## src/rtl/ifft_frame_arbiter_pkg.sv

```systemverilog
// Shared definitions for the two-requester ifft frame arbiter.
// The codebase include normally supplies TOTAL_STAGE, REAL_WIDTH and IMGN_WIDTH.
// Guarded defaults are provided here so this slice also builds on its own.
// FRAME_LEN and the FSM state encodings are defined alongside them.
// Contents: widths, frame length, state enum, and the round-robin winner pick.
`ifndef TOTAL_STAGE
`define TOTAL_STAGE 4
`endif
`ifndef REAL_WIDTH
`define REAL_WIDTH 16
`endif
`ifndef IMGN_WIDTH
`define IMGN_WIDTH 16
`endif
`ifndef FRAME_LEN
`define FRAME_LEN (1 << `TOTAL_STAGE)
`endif
`ifndef ST_IDLE
`define ST_IDLE 1'b0
`endif
`ifndef ST_STREAM
`define ST_STREAM 1'b1
`endif

package ifft_frame_arbiter_pkg;

  localparam int STAGE_W   = `TOTAL_STAGE;
  localparam int REAL_W    = `REAL_WIDTH;
  localparam int IMAG_W    = `IMGN_WIDTH;
  localparam int FRAME_LEN = `FRAME_LEN;

  // Index of the final sample in a frame (all ones).
  localparam logic [STAGE_W-1:0] LAST_IDX = STAGE_W'(FRAME_LEN - 1);

  typedef enum logic {
    IDLE   = `ST_IDLE,
    STREAM = `ST_STREAM
  } arb_state_t;

  // prio names the requester that wins a tie (the one not served last).
  function automatic logic pick_winner(input logic r0, input logic r1, input logic prio);
    if (r0 && r1) return prio;
    return r1;
  endfunction

endpackage

```

## src/rtl/ifft_tag_fifo.sv

```systemverilog
// 1-bit tag FIFO holding the requester index of every frame inside the core.
// Ports:
//   iclk, rst_n  clock and asynchronous active-low reset
//   push, din    enqueue a tag (ignored when full)
//   pop          dequeue the head tag (ignored when empty)
//   full, empty  occupancy flags
//   head         oldest tag, valid while not empty
module ifft_tag_fifo #(
  parameter int DEPTH = 4
) (
  input  logic iclk,
  input  logic rst_n,
  input  logic push,
  input  logic din,
  input  logic pop,
  output logic full,
  output logic empty,
  output logic head
);

  localparam int PTR_W = $clog2(DEPTH);

  logic [DEPTH-1:0] mem;
  logic [PTR_W-1:0] wr_ptr;
  logic [PTR_W-1:0] rd_ptr;
  logic [PTR_W:0]   count;
  logic             do_push;
  logic             do_pop;

  assign do_push = push && !full;
  assign do_pop  = pop && !empty;
  assign full    = (count == (PTR_W + 1)'(DEPTH));
  assign empty   = (count == '0);
  assign head    = mem[rd_ptr];

  // NOTE: storage needs no reset; a slot is only read after it has been written,
  // so clearing it would add reset fan-out for no functional gain.
  always_ff @(posedge iclk) begin
    if (do_push) mem[wr_ptr] <= din;
  end

  // NOTE: sequential state uses non-blocking assignments so every flop samples
  // pre-edge values regardless of statement order.
  always_ff @(posedge iclk or negedge rst_n) begin
    if (!rst_n) begin
      wr_ptr <= '0;
      rd_ptr <= '0;
      count  <= '0;
    end else begin
      // Pointers wrap naturally because DEPTH is a power of two.
      if (do_push) wr_ptr <= wr_ptr + 1'b1;
      if (do_pop)  rd_ptr <= rd_ptr + 1'b1;
      case ({do_push, do_pop})
        2'b10:   count <= count + 1'b1;
        2'b01:   count <= count - 1'b1;
        default: count <= count;
      endcase
    end
  end

endmodule

```

## src/rtl/ifft_frame_arbiter.sv

```systemverilog
// Frame-granular round-robin arbiter sharing one ifft core between two sources.
// Ports:
//   iclk, rst_n              clock, asynchronous active-low reset
//   en                       arbitration enable (a frame in progress completes)
//   req0/req1, gnt0/gnt1     full-frame request, N-cycle grant
//   s_addr                   sample index within the granted frame
//   s_real*/s_imag*          requester samples, taken while own gnt is high
//   core_i*                  registered drive of the ifft input
//   core_o*                  ifft outputs
//   m_*                      tagged output stream (m_dest = originating requester)
//   busy, err_orphan         activity flag, sticky orphan-output error
module ifft_frame_arbiter
  import ifft_frame_arbiter_pkg::*;
#(
  parameter int TAG_DEPTH = 4
) (
  input  logic              iclk,
  input  logic              rst_n,
  input  logic              en,
  input  logic              req0,
  input  logic              req1,
  output logic              gnt0,
  output logic              gnt1,
  output logic [STAGE_W-1:0] s_addr,
  input  logic [REAL_W-1:0]  s_real0,
  input  logic [IMAG_W-1:0]  s_imag0,
  input  logic [REAL_W-1:0]  s_real1,
  input  logic [IMAG_W-1:0]  s_imag1,
  output logic              core_ien,
  output logic [STAGE_W-1:0] core_iaddr,
  output logic [REAL_W-1:0]  core_iReal,
  output logic [IMAG_W-1:0]  core_iImag,
  input  logic              core_oen,
  input  logic [STAGE_W-1:0] core_oaddr,
  input  logic [REAL_W-1:0]  core_oReal,
  input  logic [IMAG_W-1:0]  core_oImag,
  output logic              m_valid,
  output logic              m_dest,
  output logic [STAGE_W-1:0] m_addr,
  output logic [REAL_W-1:0]  m_real,
  output logic [IMAG_W-1:0]  m_imag,
  output logic              m_last,
  output logic              busy,
  output logic              err_orphan
);

  arb_state_t        state, state_nxt;
  logic [STAGE_W-1:0] in_cnt;
  logic [STAGE_W-1:0] out_cnt;
  logic              prio;      // tie winner; reset 0 so req0 wins the first tie
  logic              cur_src;   // requester owning the frame being streamed
  logic              winner;
  logic              grant;
  logic              streaming;
  logic              fifo_full, fifo_empty, fifo_head;
  logic              take, pop;

  // NOTE: every signal assigned here gets a default first, so no path can
  // leave it unassigned and infer a latch.
  always_comb begin
    state_nxt = state;
    grant     = 1'b0;
    winner    = pick_winner(req0, req1, prio);
    case (state)
      IDLE: begin
        if (en && (req0 || req1) && !fifo_full) begin
          grant     = 1'b1;
          state_nxt = STREAM;
        end
      end
      STREAM: begin
        if (in_cnt == LAST_IDX) state_nxt = IDLE;
      end
      default: state_nxt = IDLE;
    endcase
  end

  always_ff @(posedge iclk or negedge rst_n) begin
    if (!rst_n) state <= IDLE;
    else        state <= state_nxt;
  end

  assign streaming = (state == STREAM);
  assign gnt0      = streaming && !cur_src;
  assign gnt1      = streaming && cur_src;
  assign s_addr    = in_cnt;   // wraps back to 0 at frame end, so reads 0 in IDLE
  assign busy      = streaming || !fifo_empty;

  always_ff @(posedge iclk or negedge rst_n) begin
    if (!rst_n) begin
      in_cnt  <= '0;
      prio    <= 1'b0;
      cur_src <= 1'b0;
    end else if (grant) begin
      in_cnt  <= '0;
      cur_src <= winner;
      prio    <= ~winner;
    end else if (streaming) begin
      in_cnt  <= in_cnt + 1'b1;
    end
  end

  // Input path: one register stage; data holds when no sample is presented.
  always_ff @(posedge iclk or negedge rst_n) begin
    if (!rst_n) begin
      core_ien   <= 1'b0;
      core_iaddr <= '0;
      core_iReal <= '0;
      core_iImag <= '0;
    end else begin
      core_ien <= streaming;
      if (streaming) begin
        core_iaddr <= in_cnt;
        core_iReal <= cur_src ? s_real1 : s_real0;
        core_iImag <= cur_src ? s_imag1 : s_imag0;
      end
    end
  end

  // Output path: count accepted pulses; the Nth one closes the frame and
  // retires its tag. Pulses with no frame in flight are dropped and flagged.
  assign take = core_oen && !fifo_empty;
  assign pop  = take && (out_cnt == LAST_IDX);

  always_ff @(posedge iclk or negedge rst_n) begin
    if (!rst_n) begin
      m_valid    <= 1'b0;
      m_last     <= 1'b0;
      m_dest     <= 1'b0;
      m_addr     <= '0;
      m_real     <= '0;
      m_imag     <= '0;
      out_cnt    <= '0;
      err_orphan <= 1'b0;
    end else begin
      m_valid <= take;
      m_last  <= pop;
      if (take) begin
        m_dest  <= fifo_head;
        m_addr  <= core_oaddr;
        m_real  <= core_oReal;
        m_imag  <= core_oImag;
        out_cnt <= out_cnt + 1'b1;
      end
      if (core_oen && fifo_empty) err_orphan <= 1'b1;
    end
  end

  ifft_tag_fifo #(
    .DEPTH (TAG_DEPTH)
  ) u_tag_fifo (
    .iclk  (iclk),
    .rst_n (rst_n),
    .push  (grant),
    .din   (winner),
    .pop   (pop),
    .full  (fifo_full),
    .empty (fifo_empty),
    .head  (fifo_head)
  );

endmodule

```

## config.mk

```make
export PLATFORM = asap7
export DESIGN_NAME = ifft_frame_arbiter
export DESIGN_NICKNAME = d
export VERILOG_FILES = /design/src/rtl/ifft_frame_arbiter_pkg.sv /design/src/rtl/ifft_tag_fifo.sv /design/src/rtl/ifft_frame_arbiter.sv
export SDC_FILE = /design/constraint.sdc
export NUM_CORES = 1
export LEC_CHECK = 0
export BUFFER_PORTS_ARGS = -buffer_cell BUFx2_ASAP7_75t_R
export CORE_MARGIN = 0.5
export CORE_UTILIZATION = 52
export CORNER = BC
export DETAILED_ROUTE_END_ITERATION = 6
export GPL_TIMING_DRIVEN = 1
export PLACE_DENSITY_LB_ADDON = 0.12
export SLEW_MARGIN = 30
export SYNTH_ARGS = -nofsm -noshare
export SYNTH_HDL_FRONTEND = slang
export SYNTH_SLANG_ARGS = --single-unit
```

## constraint.sdc

```tcl
# times in ps, capacitances in fF
create_clock -name iclk -period 230 [get_ports iclk]
set_clock_uncertainty 5 [all_clocks]
set_input_delay 11.5 -clock iclk [delete_from_list [all_inputs] [get_ports iclk]]
set_output_delay 11.5 -clock iclk [all_outputs]
set_load 2 [all_outputs]
```

==> impl_metrics.ini <==
[grt]
track_usage = 0.138
grt_max_degree = 39
grt_overflow = 0
grt_pass1_wl_mm = 2.85
grt_pass1_vias = 6344

[setup_path]
critPathKind = reg2reg
crit_path_end_kind = flop
setup.worst_path.start_class = flop
r2r-end = m_addr[3]
worst_r2r_startpoint = u_tag_fifo.count[1]
crit_required_ps = 261
worst-path-max-fanout = 36
arrival_ps = 235
reg2reg_depth = 5
rrSetupSlack_ps = 26

[power_and_ir_drop]
irDropWorstVdd_mv = 9.36
fin_total_pwr_mw = 3.31
cellLeakagePower_nw = 53.6
powerDensity_nw_per_um2 = 30900

[route]
via_per_inst = 6.09
drt_iter0_markers = 112
vias = 6623
drt_wl_total_mm = 1.84
drc = 0
wl_per_cell_microns = 1.69
final_antenna_net_count = 0
drt-pass1-iter-count = 4

[placement]
place_area_sq_um = 89.4
port_buffers = 189
dp_hpwl_mm = 1.08
numPlacedInstances = 856
gp_congestion = 0.564

[sta]
slew_headroom = 0.709
worst_slew_pin_slew_ps = 93.2
setup_violations = 0
post-route-min-period_ps = 204
drv_slew = 0
finalCritPeriodShare = 0.887
fmax_mhz = 4900
rsz0062_at_grt = no
tns_ps = 0
finalHoldViolCount = 0

[final_layout]
fin_nets = 1104
final_layout_size_suffix_gt1_frac = 0.533
diodes = 0
fillers = 564
fin_cells = 1087
post-route-cell-area_sq_um = 107
synthToLayoutAreaGrowth_pct = 51.7

[clock_network]
cts_buffers = 9
clockBufferDepth = 2
clockRootBuffer = BUFx4
cts.clk_slew.worst_paths_ps = 21
cts.sink_count = 99
htree_levels = 3
cts_tree = built
postCtsResizedCells = 0
insertion_delay_ps = 49

[floorplan]
die_x_microns = 12.6
start_util = 0.538
fp.dieArea_sq_um = 160
die_h_microns = 12.6
io_pins = 190
rows = 42
coreArea_sq_um = 131

[hold_path]
whs_path_depth = 5
whs_endpoint = cur_src
hold_path.class = in2reg
hp-start = req0

[synth]
ys_seq_area_frac = 0.527
synth.avg_cell_area_sq_um = 0.139
ys_warn_count = 1
synth_comb_area_leader = simple AND/OR/NAND/NOR gates
netlist_instances = 508
synth-xor-area-share = 0.0322
synth-adder-area-share = 0
syn_area_sq_um = 70.5
synth_compound_area_frac = 0.169
synth-seq-cells = 99
async_reset_ff_frac = 0.960
synthSimpleGateAreaFrac = 0.176
synth_ff_type = DFFASRHQNx1
ys_types = 28

[run]
cap_viol_max_count = 0

[outcome]
status = complete, no violations
cells by family (layout without fill, tap and decap cells):
group / after synthesis / count (layout)
AO/OA/AOI/OAI: 131 / 131
XOR/XNOR: 14 / 14
buffers and inverters: 125 / 526
flip-flops: 99 / 99
other: 1 / 95
AND/OR/NAND/NOR: 138 / 138
cell usage after synthesis (all sizes together) (2+ instances only):
master / number / share of area
DFFHQN: 4 / 0.017
AND3: 40 / 0.050
OR4: 3 / 0.0043
OA211: 3 / 0.0050
OA21: 12 / 0.017
AO21: 108 / 0.13
OR3: 6 / 0.0074
AND2: 67 / 0.083
NOR2: 6 / 0.0074
NAND2: 12 / 0.016
DFFASRHQN: 95 / 0.51
BUF: 32 / 0.036
INV: 93 / 0.058
XOR2: 2 / 0.0045
OR2: 3 / 0.0037
OAI21: 6 / 0.0099
XNOR2: 12 / 0.028
worst max path at each step:
stage,start,to,depth (start not counted)
detailed placement,u_tag_fifo.count[1],u_tag_fifo.count[1],7
CTS,u_tag_fifo.count[1],u_tag_fifo.count[1],7
finish,u_tag_fifo.count[1],m_addr[3],5
floorplan,u_tag_fifo.count[0],out_cnt[3],7
global placement,u_tag_fifo.count[1],u_tag_fifo.count[1],7
global route,u_tag_fifo.count[1],u_tag_fifo.count[1],7
state kept, by name (all words and copies together) (netlist names):
register and count:
core_iImag 16, core_iReal 16, core_iaddr 4, core_ien 1, cur_src 1, err_orphan 1, m_addr 4, m_dest 1
m_imag 16, m_last 1, m_real 16, m_valid 1, out_cnt 4, prio 1, s_addr 4, state 1
u_tag_fifo.count 3, u_tag_fifo.mem 4, u_tag_fifo.rd_ptr 2, u_tag_fifo.wr_ptr 2
cells in the final DEF (no fill, tap or decap), drive strengths merged:
master,synthesis,final
OR2,3,3
OR3,6,6
AO32,1,1
AOI21,1,1
TIEHI,1,95
AO21,108,108
DFFASRHQN,95,95
OAI21,6,6
OA21,12,12
OA211,3,3
DFFHQN,4,4
NAND3,1,1
CKINVDC,0,1
AND2,67,67
NAND2,12,12
INV,93,97
BUF,32,428
OR4,3,3
XNOR2,12,12
NOR2,6,6
AND3,40,40
XOR2,2,2
cell type report:
cell class	count	area (sq um)	share of cell area
clock buffer	11	1.27	0.0119
clock inverter	5	0.627	0.00586
inverter	93	4.13	0.0386
multi-input combinational	283	26.6	0.249
sequential	99	37.2	0.347
tap	84	2.45	0.0229
tie	95	4.16	0.0388
timing repair buffer	417	30.6	0.286
metrics by stage:
stage / utilization / hold WS, ps / worst slack [ps]
after global placement: 0.683 / 12.3 / 33.6
final: 0.817 / 1.08 / 26.1
after CTS: 0.794 / -19.9 / 27.0
after global routing: 0.817 / 0.373 / 20.8
after detailed placement: 0.683 / 12.4 / 28.8
after floorplan: - / -10.4 / 43.7
layer usage:
layer | GRT usage | up-vias | wire [microns]
M5 | 0.0585 | 0 | 104
M2 | 0.282 | 3400 | 536
M1 | - | 2470 | -
M6 | 0 | 0 | 0
M4 | 0.0370 | 152 | 226
M7 | 0 | - | 0
M3 | 0.295 | 601 | 974
timing repair:
action | 4_1_cts | 5_1_grt
endpoints found under the hold margin | 119 | 20
setup buffers | 0 | 0
hold buffers | 175 | 40
critical path, stage by stage, from the launching register on:
cell and delay (ps):
DFFASRHQNx1 67, NAND3x2 21, BUFx3 38, AND3x1 24
BUFx2 14, AO21x1 12
report_power, final:
part	leakage, nW	switching (mW)	internal [mW]	total (mW)
logic	40.6	0.838	0.928	1.77
clock network	1.30	0.222	0.147	0.369
registers	11.7	0.153	1.02	1.17
Note: power is estimated with default switching activity, not from simulation.
